--- src/rtl/spmmio_keyboard_fifo2.sv ---
// Memory-mapped keyboard interface, second generation.
// Key events are queued in a pointer-based FIFO. The block reports the fill
// level and a sticky overflow flag, supports host flush, and raises a level
// interrupt at a programmable fill threshold. The keyboard-block control and
// the 48-bit synthetic key matrix feed the TMS9901 keyboard path.
module spmmio_keyboard_fifo2 #(
   parameter int         FIFO_DEPTH     = 16,
   parameter logic [2:0] KEYBOARD_MODEL = 3'd0
) (
   input  logic        clk,
   input  logic        reset_n,
   input  logic [0:2]  adr,
   input  logic        cs,
   input  logic [0:3]  sel,
   input  logic        we,
   input  logic [0:31] d,
   output logic [0:31] q,
   input  logic        keypress,
   input  logic        isup,
   input  logic [0:6]  keycode,
   input  logic [0:3]  shift_state,
   output logic        keyboard_block,
   output logic [0:47] synth_key_state,
   output logic        synth_keys_enabled,
   output logic        irq
);

   localparam int            AW      = $clog2(FIFO_DEPTH);
   localparam int            CW      = AW + 1;
   localparam logic [CW-1:0] DEPTH_C = CW'(FIFO_DEPTH);

   // Entry layout: [0] isup, [1:4] shift_state, [5:11] keycode.
   logic [0:11]   mem [FIFO_DEPTH];
   logic [0:11]   head;
   logic [AW-1:0] wr_ptr, wr_ptr_n, rd_ptr, rd_ptr_n;
   logic [CW-1:0] count, count_n;
   logic          overflow, overflow_n;
   logic [7:0]    threshold, threshold_n;
   logic          irq_en, irq_en_n;
   logic          kb_block_n;
   logic [0:47]   synth_n;
   logic          synth_en_n;
   logic          irq_n;

   logic wr_en, pop_strobe, flush, clr_ovf, full, do_pop, do_push, push_drop;

   assign wr_en      = cs && we;
   assign pop_strobe = cs && !we && (adr == 3'd0);
   assign flush      = wr_en && (adr == 3'd0) && sel[3] && d[31];
   assign clr_ovf    = wr_en && (adr == 3'd0) && sel[3] && d[30];
   assign full       = (count == DEPTH_C);
   assign do_pop     = pop_strobe && (count != '0);
   // A pop in the same cycle frees the slot, so a full FIFO still accepts.
   assign do_push    = keypress && !flush && (!full || do_pop);
   assign push_drop  = keypress && !flush && full && !do_pop;
   assign head       = mem[rd_ptr];

   // FIFO pointer and fill-level next state; flush overrides push and pop.
   always_comb begin
      wr_ptr_n = wr_ptr;
      rd_ptr_n = rd_ptr;
      count_n  = count;
      if (flush) begin
         wr_ptr_n = '0;
         rd_ptr_n = '0;
         count_n  = '0;
      end else begin
         if (do_push) wr_ptr_n = wr_ptr + 1'b1;
         if (do_pop)  rd_ptr_n = rd_ptr + 1'b1;
         if (do_push && !do_pop)      count_n = count + 1'b1;
         else if (!do_push && do_pop) count_n = count - 1'b1;
      end
   end

   // Overflow is sticky; a dropping push beats a same-cycle clear.
   always_comb begin
      overflow_n = overflow;
      if (push_drop)    overflow_n = 1'b1;
      else if (clr_ovf) overflow_n = 1'b0;
   end

   // Register-file writes for matrix, block and interrupt control.
   always_comb begin
      kb_block_n  = keyboard_block;
      synth_n     = synth_key_state;
      synth_en_n  = synth_keys_enabled;
      threshold_n = threshold;
      irq_en_n    = irq_en;
      if (wr_en) begin
         case (adr)
            3'd1: begin
               if (sel[0]) kb_block_n    = d[7];
               if (sel[2]) synth_n[0:7]  = d[16:23];
               if (sel[3]) synth_n[8:15] = d[24:31];
               if (sel[2] || sel[3]) synth_en_n = |synth_n;
            end
            3'd2: begin
               for (int k = 0; k < 4; k++) begin
                  if (sel[k]) synth_n[16 + 8*k +: 8] = d[8*k +: 8];
               end
               synth_en_n = 1'b0;
            end
            3'd3: begin
               if (sel[0]) threshold_n = (d[0:7] == 8'd0) ? 8'd1 : d[0:7];
               if (sel[3]) irq_en_n    = d[31];
            end
            default: ;
         endcase
      end
   end

   // Interrupt tracks the state taking effect on this same edge.
   assign irq_n = irq_en_n && ((8'(count_n) >= threshold_n) || overflow_n);

   // Control state registers.
   always_ff @(posedge clk or negedge reset_n) begin
      if (!reset_n) begin
         wr_ptr             <= '0;
         rd_ptr             <= '0;
         count              <= '0;
         overflow           <= 1'b0;
         threshold          <= 8'd1;
         irq_en             <= 1'b0;
         keyboard_block     <= 1'b0;
         synth_key_state    <= '0;
         synth_keys_enabled <= 1'b0;
         irq                <= 1'b0;
      end else begin
         wr_ptr             <= wr_ptr_n;
         rd_ptr             <= rd_ptr_n;
         count              <= count_n;
         overflow           <= overflow_n;
         threshold          <= threshold_n;
         irq_en             <= irq_en_n;
         keyboard_block     <= kb_block_n;
         synth_key_state    <= synth_n;
         synth_keys_enabled <= synth_en_n;
         irq                <= irq_n;
      end
   end

   // Event storage, deliberately not reset.
   always_ff @(posedge clk) begin
      if (do_push) mem[wr_ptr] <= {isup, shift_state, keycode};
   end

   // Combinational read mux.
   always_comb begin
      q = '0;
      case (adr)
         3'd0: begin
            q[0]     = (count != '0);
            q[1:3]   = KEYBOARD_MODEL;
            q[4:7]   = head[1:4];
            q[8]     = head[0];
            q[9:15]  = head[5:11];
            q[16:23] = 8'(count);
            q[24]    = overflow;
         end
         3'd1: begin
            q[7]     = keyboard_block;
            q[16:31] = synth_key_state[0:15];
         end
         3'd2: q = synth_key_state[16:47];
         3'd3: begin
            q[0:7] = threshold;
            q[31]  = irq_en;
         end
         default: q = '0;
      endcase
   end

endmodule

--- config.mk ---
export PLATFORM = ihp-sg13g2
export DESIGN_NAME = spmmio_keyboard_fifo2
export DESIGN_NICKNAME = d
export VERILOG_FILES = /design/src/rtl/spmmio_keyboard_fifo2.sv
export SDC_FILE = /design/constraint.sdc
export NUM_CORES = 1
export LEC_CHECK = 0
export ABC_AREA = 0
export ABC_CLOCK_PERIOD_IN_PS = 2300
export BUFFER_PORTS_ARGS = -buffer_cell sg13g2_buf_2
export CAP_MARGIN = 40
export CORE_MARGIN = 22
export CORE_UTILIZATION = 30
export CTS_BUF_LIST = sg13g2_buf_4
export DETAILED_ROUTE_END_ITERATION = 12
export SYNTH_ARGS = -nofsm -noshare
export SYNTH_HDL_FRONTEND = slang
export SYNTH_SLANG_ARGS = --single-unit
--- constraint.sdc ---
create_clock -name clk -period 2.3 [get_ports clk]
set_input_delay 0.69 -clock clk [delete_from_list [all_inputs] [get_ports clk]]
set_output_delay 0.69 -clock clk [all_outputs]
set_load 0.005 [all_outputs]
# Word-level counts from Yosys, hierarchy flattened

Memory sizes are Yosys's and may differ from the RTL's.
Cells that the tools add are included.

Flip-flop bits (word level): 74
Latch bits: 0
RAM bits: 192
ROM bits: 0
Input port bits: 56
Output and inout bits: 83
Logic and storage cells: 94
Memories: 1

Memory list:

| memory | words | width | read ports | clocked after memory_dff | write ports | RTL line | RTL |
|---|---|---|---|---|---|---|---|
| mem    | 16    | 12    | 1          | 0                        | 1           | 33       | `logic [0:11] mem [FIFO_DEPTH];` |

Add/sub/neg operators: 4
Multiply operators: 0
Divide/modulo/power cells: 0
Magnitude comparators: 1
Eq/ne operators: 5
Shift operators: 0
Mux-type cells: 32
Bitwise gates (word level): 0
Reductions and logical operators: 37

Operators by type and width:

| kind                  | number |
|---|---|
| $mux W8               | 10 |
| $reduce_or A48 Y1     | 1 |
| $pmux W9 S3           | 1 |
| $pmux W7 S3           | 1 |
| $reduce_and A3 Y1     | 6 |
| $mux W4               | 4 |
| $pmux W8 S2           | 1 |
| $logic_and A1 B1 Y1   | 15 |
| $mux W5               | 3 |
| $pmux W6 S2           | 1 |
| $add A4 B1 Y4 const B | 2 |
| $ge A5 B8 Y1          | 1 |
| $logic_not A8 Y1      | 1 |
| $mux W1               | 8 |
| $eq A3 B2 Y1 const B  | 2 |
| $reduce_bool A2 Y1    | 3 |
| $add A5 B1 Y5 const B | 1 |
| $eq A5 B5 Y1 const B  | 1 |
| $logic_not A1 Y1      | 5 |
| $reduce_bool A5 Y1    | 1 |
| $sub A5 B1 Y5 const B | 1 |
| $pmux W1 S4           | 1 |
| $eq A3 B1 Y1 const B  | 1 |
| $logic_not A3 Y1      | 1 |
| 5 further kinds       | 7 |

# Longest topological paths before layout

Gate-level depths: netlist of run 1.

Word-level depth: 15
Gate-level depth with buffers: 11
Depth with buffers taken out: 9

# Least setup slack after synthesis of run 1

Ideal clock, no wire load.

Path type: in2out
Start: input port adr[2] (netlist name)
End: output port q[19] (netlist name)
Arrival time: 1,421 ps
Required time: 1,610 ps
Slack: 189 ps
Cell stages on the path: 6
Path buffers: 2
Cells stage by stage: buf_4 inv_1 nor2_1 buf_1 a22oi_1 nor2_1

Cells in the longest elaborated chain, start to end: 2
Elaborated cells between the ends (all ways): 4
Classes of those cells: 2 x eq/ne; 1 x mux; 1 x reduce/logical

Ends and longest elaborated chain:

| what                                 | RTL line | RTL |
|---|---|---|
| start, declared                      | 12       | `input logic [0:2] adr,` |
| $eq A3 B2 Y1 (tied with other cells) | 150      | `case (adr)` |
| $pmux W9 S3 (*)                      | 150      |  |
| end, declared                        | 17       | `output logic [0:31] q,` |

Mark *: on every way between the ends. The rest lies on a longest branch, timed or not.

# Final worst setup path of run 1

Start: register rd_ptr[0]
End: output port q[7] (netlist name)

Cells in the longest elaborated chain, start to end: 2

Ends and longest elaborated chain:

| what                   | RTL line | RTL |
|---|---|---|
| start, declared        | 35       | `logic [AW-1:0] wr_ptr, wr_ptr_n, rd_ptr, rd_ptr_n;` |
| start signal, assigned | 130      | `rd_ptr <= rd_ptr_n;` |
| $mem_v2 Z16 W12        | -        |  |
| $pmux W1 S4            | 150      |  |

No other way between the ends.

==> impl_metrics.tcl, run 1 <==
set metrics [dict create \
    path_clk_slew_ns 0.04 \
    final_cell_mix "263 x dfrbpq_1, 258 x mux2_1, 192 x tiehi" \
    grtUsageTotal_pct 6.03 \
    syn_inst 970 \
    finalClockSkew_ns 0.0263 \
    failed_checks "negative setup slack" \
    holdWs_ns 0.306 \
    gp_congestion 0.592 \
    fill_cells 4824 \
    path_cells "buf_8 -> buf_16 -> mux4_1 -> mux4_1 -> mux4_1 -> nor2b_1 -> buf_2" \
    setup_tns_ns -0.131 \
    synthFlopType "dfrbpq_1" \
    wl_um 49700 \
    cts_root_buffer "buf_4" \
    p_per_area_nw_per_um2 588 \
    num_vias 8983 \
    wl_metal4_um 656 \
    multi_input_area_um2 9620 \
    hold_violations 0 \
    postCtsHoldBufs 0 \
    ys_seq_area_share_pct 55.2 \
    synth-simple-area-share_pct 7.47 \
    final_core_util_pct 35.8 \
    synth.area.mux_share_pct 29.7 \
    crit_top_cell "mux4_1" \
    outcome "finished with violations" \
    maxSlewViolCount 0 \
    synth_comb_area_leader "multiplexers" \
    cts_sinks 266 \
    h-tree-depth 3 \
    metal2_length_um 25800 \
    grt_max_degree 9 \
    fp.dieArea_um2 105000 \
    setup_viol 5 \
    critPathTopFamily "multiplexers" \
    arrival_ns 1.65 \
    period_share_pct 102 \
    crit_start "rd_ptr[0]" \
    netlist_area_um2 23600 \
    fin_ws_ns -0.0421 \
    hold_path.startpoint "synth_keys_enabled" \
    cts_tree "built" \
    final_common_cell "dfrbpq_1" \
    synth_xor_area_share_pct 0.554 \
    worstSetupStartpointType "flip-flop" \
    antenna_left 0 \
    drt_iter0_markers 413 \
    worst-path-buf-inv 3 \
    cts_buffers 58 \
    fmax_ghz 0.427 \
    grt_pass1_vias 9489 \
    drive_above_1_share_pct 20.7 \
    cp_slowest_cell "mux4_1" \
    grt_remaining_overflow 0 \
    wire_per_inst_um 34.5 \
    drv_fanout 0 \
    hpwl_um 38300 \
    synth_compound_area_share_pct 2.84 \
    finalCriticalPeriod_ns 2.34 \
    clock_path_buffers 3 \
    antenna_found_initial 0 \
    nWellTaps 0 \
    rsz0062_at_grt "true" \
    start_util_pct 30.1 \
    route.detailed.drc 0 \
    die_y_um 324 \
    ios 139 \
    worst_pin_slew_ns 0.424 \
    ir_worst_vdd_mv 8.74 \
    dr.pass1.iters 4 \
    core_um2 78400 \
    syn_area_per_cell_um2 24.3 \
    yosys_warnings 1 \
    die_w_um 324 \
    critPathKind "reg -> out" \
    syn2layout_area_growth_pct 19.1 \
    cp-end-kind "output port" \
    num_rows 74 \
    clock_latency_ns 0.41 \
    slew_headroom_pct 83.1 \
    cap_violations 0 \
    worstHoldPathType "reg -> reg" \
    regToRegStartpoint "count[1]" \
    cp.required_ns 1.61 \
    max_stage_delay_ns 0.24 \
    synth_cell_types 33 \
    fin_nets 1467 \
    p_leak_nw 3310 \
    grt_pass1_wl_um 73600 \
    seqCellArea_um2 13000 \
    synth-seq-cells 266 \
    via_per_inst 6.23 \
    wl_metal3_um 23300 \
    port_buffers 138 \
    antenna_cells 0 \
    path_max_fanout 4 \
]
==> kinds of logic (layout without fill, tap and decap cells) <==
kind of cell,count (synthesis),in the layout
buffers and inverters,112,393
xor gates and xnor gates,9,9
other,1,192
muxes,319,319
AOI/OAI and AO/OA,68,68
DFF,266,266
and+or+nand+nor,195,195
==> per-layer routing <==
layer | up-vias | GRT usage, % | share of wire [%]
Metal1 | 4543 | - | -
Metal2 | 4325 | 14.4 | 52
Metal3 | 110 | 10.1 | 47
Metal4 | 5 | 0.0686 | 1.3
Metal5 | - | 0 | 0.034
==> per-stage QoR <==
stage / setup WS [ns] / total power [mW] / instances / area [um2]
final: -0.0421 / 16.5 / 1442 / 28100
after global routing: -0.149 / 17.2 / 1442 / 28100
after CTS: -0.0886 / 16.4 / 1437 / 27900
after detailed placement: 0.0229 / 14.0 / 1343 / 26600
after global placement: 0.0831 / 13.9 / 1343 / 26600
after floorplan: 0.189 / 12.7 / 1161 / 25000
==> power breakdown <==
group          switching (mW)  internal, mW
combinational            1.74          2.92
sequential              0.770          8.85
clock                    1.16          1.07
==> cell usage after synthesis, drive strengths merged, types with 4 or more instances <==
master	n	share of area, %
a21oi	29	1.1
a22oi	21	0.97
buf	94	3.7
dfrbpq	266	55
inv	18	0.42
mux2	258	20
mux4	61	9.9
nand2	60	2.0
nand2b	4	0.15
nand3	13	0.50
nand4	7	0.32
nor2	43	1.3
nor2b	7	0.27
nor3	25	0.96
nor4	27	1.5
o21ai	15	0.58
xnor2	6	0.37
==> flip-flops by register name, indices dropped and copies added (netlist names) <==
name and count:
threshold 8, mem 192, wr_ptr 4, synth_keys_enabled 1, irq 1, keyboard_block 1, rd_ptr 4, synth_key_state 48
count 5, irq_en 1, overflow 1
==> path summary, 6_finish.rpt <==
path	end	slack, ns	cells past startpoint
min in group asynchronous	synth_key_state[11]	0.54	1
max reg2reg	mem[5][2]	0.49	9
max	q[7]	-0.04	7
min	synth_keys_enabled	0.31	2
min reg2reg	synth_keys_enabled	0.31	2
max in group asynchronous	synth_key_state[27]	1.19	3
==> repair_timing <==
item,in CTS,in global routing
resized for setup,25,29
setup buffers,3,7
pin swaps,0,3
setup endpoints to repair,12,13
==> worst reg2reg max path, delay by kind of cell, from the launching register on <==
family / cells / stage delay [ns]
buf+inv: 3 / 0.45
compound gates: 1 / 0.32
flops: 1 / 0.21
mux: 1 / 0.21
simple gates: 4 / 0.50
==> final cells by class <==
class | instances | share of cell area (%)
multi-input combinational | 591 | 34.2
clock inverter | 26 | 0.555
timing repair buffer | 284 | 10.1
clock buffer | 65 | 3.36
tie | 192 | 4.96
inverter | 18 | 0.349
sequential | 266 | 46.4
Note: power is estimated with default switching activity, not from simulation.
==> run 2: changes to the inputs <==
--- a/config.mk
+++ b/config.mk
@@ -6,7 +6,7 @@
 export NUM_CORES = 1
 export LEC_CHECK = 0
 export ABC_AREA = 0
-export ABC_CLOCK_PERIOD_IN_PS = 2300
+export ABC_CLOCK_PERIOD_IN_PS = 1940
 export BUFFER_PORTS_ARGS = -buffer_cell sg13g2_buf_2
 export CAP_MARGIN = 40
 export CORE_MARGIN = 22
==> constraint.sdc (replaced) <==
create_clock -name clk -period 1.94 [get_ports clk]
set_input_delay 0.582 -clock clk [delete_from_list [all_inputs] [get_ports clk]]
set_output_delay 0.582 -clock clk [all_outputs]
set_load 0.005 [all_outputs]
==> run 2 against run 1 <==
The flow still finishes with violations (negative setup slack). Combinational power up 23%. Final area up 3.4%. Utilization up 1.2 points. Critical path type unchanged. Critical endpoint is now q[4].
==> impl_metrics.tcl, run 2 (synthesis gave the netlist of run 1 again) <==
set metrics [dict create \
    hpwl_um 39200 \
    largestRegisters "mem (192), synth_key_state (48), threshold (8)" \
    finalCriticalPeriod_ns 2.20 \
    fin_ws_ns -0.264 \
    regMostFlops "mem" \
    path_max_fanout 8 \
    p_leak_nw 3280 \
    drt_iter0_markers 450 \
    cap_violations 0 \
    grt_max_degree 9 \
    wl_metal3_um 24000 \
    failed_checks "negative setup slack" \
    cp.required_ns 1.36 \
    place_area_um2 27600 \
    swShare_pct 22.3 \
    cts_sinks 266 \
    grtUsageTotal_pct 6.28 \
    wl_metal4_um 1330 \
    wl_um 51500 \
    cts_buffers 57 \
    path_clk_slew_ns 0.05 \
    cts_root_buffer "buf_4" \
    die_w_um 324 \
    fin_nets 1509 \
    top_layer_used "Metal5" \
    dr.pass1.iters 5 \
    power_frac_comb_pct 29.1 \
    fill_cells 4780 \
    clock_path_buffers 3 \
    stdcell_area_um2 29100 \
    final_common_cell "dfrbpq_1" \
    drive_above_1_share_pct 23.0 \
    h-tree-depth 3 \
    start_util_pct 30.1 \
    stdcell_count 1478 \
    finalClockSkew_ns 0.0260 \
    power.switching_mw 4.39 \
    grt_remaining_overflow 0 \
    period_share_pct 114 \
    p_per_area_nw_per_um2 676 \
    path_cells "buf_16 -> buf_16 -> mux4_1 -> mux4_1 -> mux2_1 -> a22oi_1 -> nor2_1 -> buf_2" \
    worstHoldPathType "reg -> reg" \
    critPathKind "reg -> out" \
    worstSetupStartpointType "flip-flop" \
    antenna_cells 0 \
    die_y_um 324 \
    grt_pass1_wl_um 76500 \
    cp_slowest_cell "dfrbpq_2" \
    wire_per_inst_um 34.8 \
    maxSlewViolCount 0 \
    nWellTaps 0 \
    hold_violations 0 \
    drv_fanout 0 \
    max_stage_delay_ns 0.25 \
    num_rows 74 \
    largest_reg_flops 192 \
    gp_congestion 0.594 \
    fmax_ghz 0.454 \
    ir_worst_vdd_mv 5.21 \
    slew_headroom_pct 88.8 \
    intPower_mw 15.3 \
    metal2_length_um 26200 \
    arrival_ns 1.62 \
    outcome "finished with violations" \
    route.detailed.drc 0 \
    cts_tree "built" \
    ios 139 \
    worst_pin_slew_ns 0.282 \
    antenna_left 0 \
    grt_pass1_vias 9744 \
    dpl.cell_count 1385 \
    setup_viol 12 \
    sequentialPowerShare_pct 58.1 \
    fp.dieArea_um2 105000 \
    final_cell_mix "261 x dfrbpq_1, 258 x mux2_1, 192 x tiehi" \
    antenna_found_initial 0 \
    syn2layout_area_growth_pct 23.2 \
    cp-end-kind "output port" \
    clock_latency_ns 0.40 \
    p_clk_share_pct 12.8 \
    via_per_inst 6.16 \
    port_buffers 138 \
    postCtsHoldBufs 0 \
    num_vias 9099 \
    rsz0062_at_grt "true" \
    core_um2 78400 \
]
## run 2: changes by cell type in the layout (fill, tap and decap cells not counted), sizes merged
cell / delta
buf: +35
inv: +1
## run 2: layer usage
layer,GRT usage [%],up-vias
Metal1,-,4636
Metal4,0.0565,4
Metal2,15.0,4254
Metal5,0,-
Metal3,10.5,205
## run 2: area by class of cell
cell class	instances	area (um2)	share of cell area (%)
tie	192	1390	4.80
timing repair buffer	327	3860	13.3
inverter	18	112	0.387
sequential	266	13000	44.9
clock buffer	57	827	2.85
multi-input combinational	591	9650	33.2
clock inverter	27	176	0.606
## run 2: repair_timing
action | in CTS | in global routing
gates resized for setup | 26 | 37
pin swaps | 4 | 9
endpoints found under the setup margin | 16 | 18
setup buffers | 1 | 8
## run 2: power by group through the flow
stage	combinational, mW	sequential, mW	clock, mW
5_1_grt	6.12	11.6	2.77
3_3_place_gp	5.32	11.4	0
3_5_place_dp	5.38	11.5	0
2_1_floorplan	3.91	11.1	0
6_report	5.72	11.4	2.51
4_1_cts	5.56	11.4	2.54
## run 2: metrics by stage
step	hold WS, ns	setup WS [ns]	util, %	total power [mW]	setup TNS [ns]
global placement	0.284	-0.0743	35.2	16.8	-1.43
CTS	0.302	-0.311	36.7	19.5	-3.33
finish	0.301	-0.264	37.1	19.7	-2.54
global route	0.310	-0.382	37.1	20.5	-4.16
detailed placement	0.290	-0.0694	35.2	16.9	-2.50
floorplan	0.275	0.0163	-	15.0	0
## run 2: critical path: cells and delay by family, from the launching register on
kind | cells | cell delay (ns)
multiplexers | 3 | 0.55
flip-flops | 1 | 0.25
AO/OA/AOI/OAI | 1 | 0.08
AND/OR/NAND/NOR | 1 | 0.06
buffers and inverters | 3 | 0.28
## run 2: final timing paths
check | from | endpoint | slack (ns) | cells past startpoint
worst max-delay path | rd_ptr[0] | q[4] | -0.26 | 8
worst min-delay path | synth_keys_enabled | synth_keys_enabled | 0.30 | 2
worst max register to register | count[1] | irq | 0.31 | 10
worst min register to register | synth_keys_enabled | synth_keys_enabled | 0.30 | 2
max in group asynchronous | reset_n | rd_ptr[2] | 1.01 | 3
min in group asynchronous | reset_n | synth_key_state[40] | 0.42 | 1
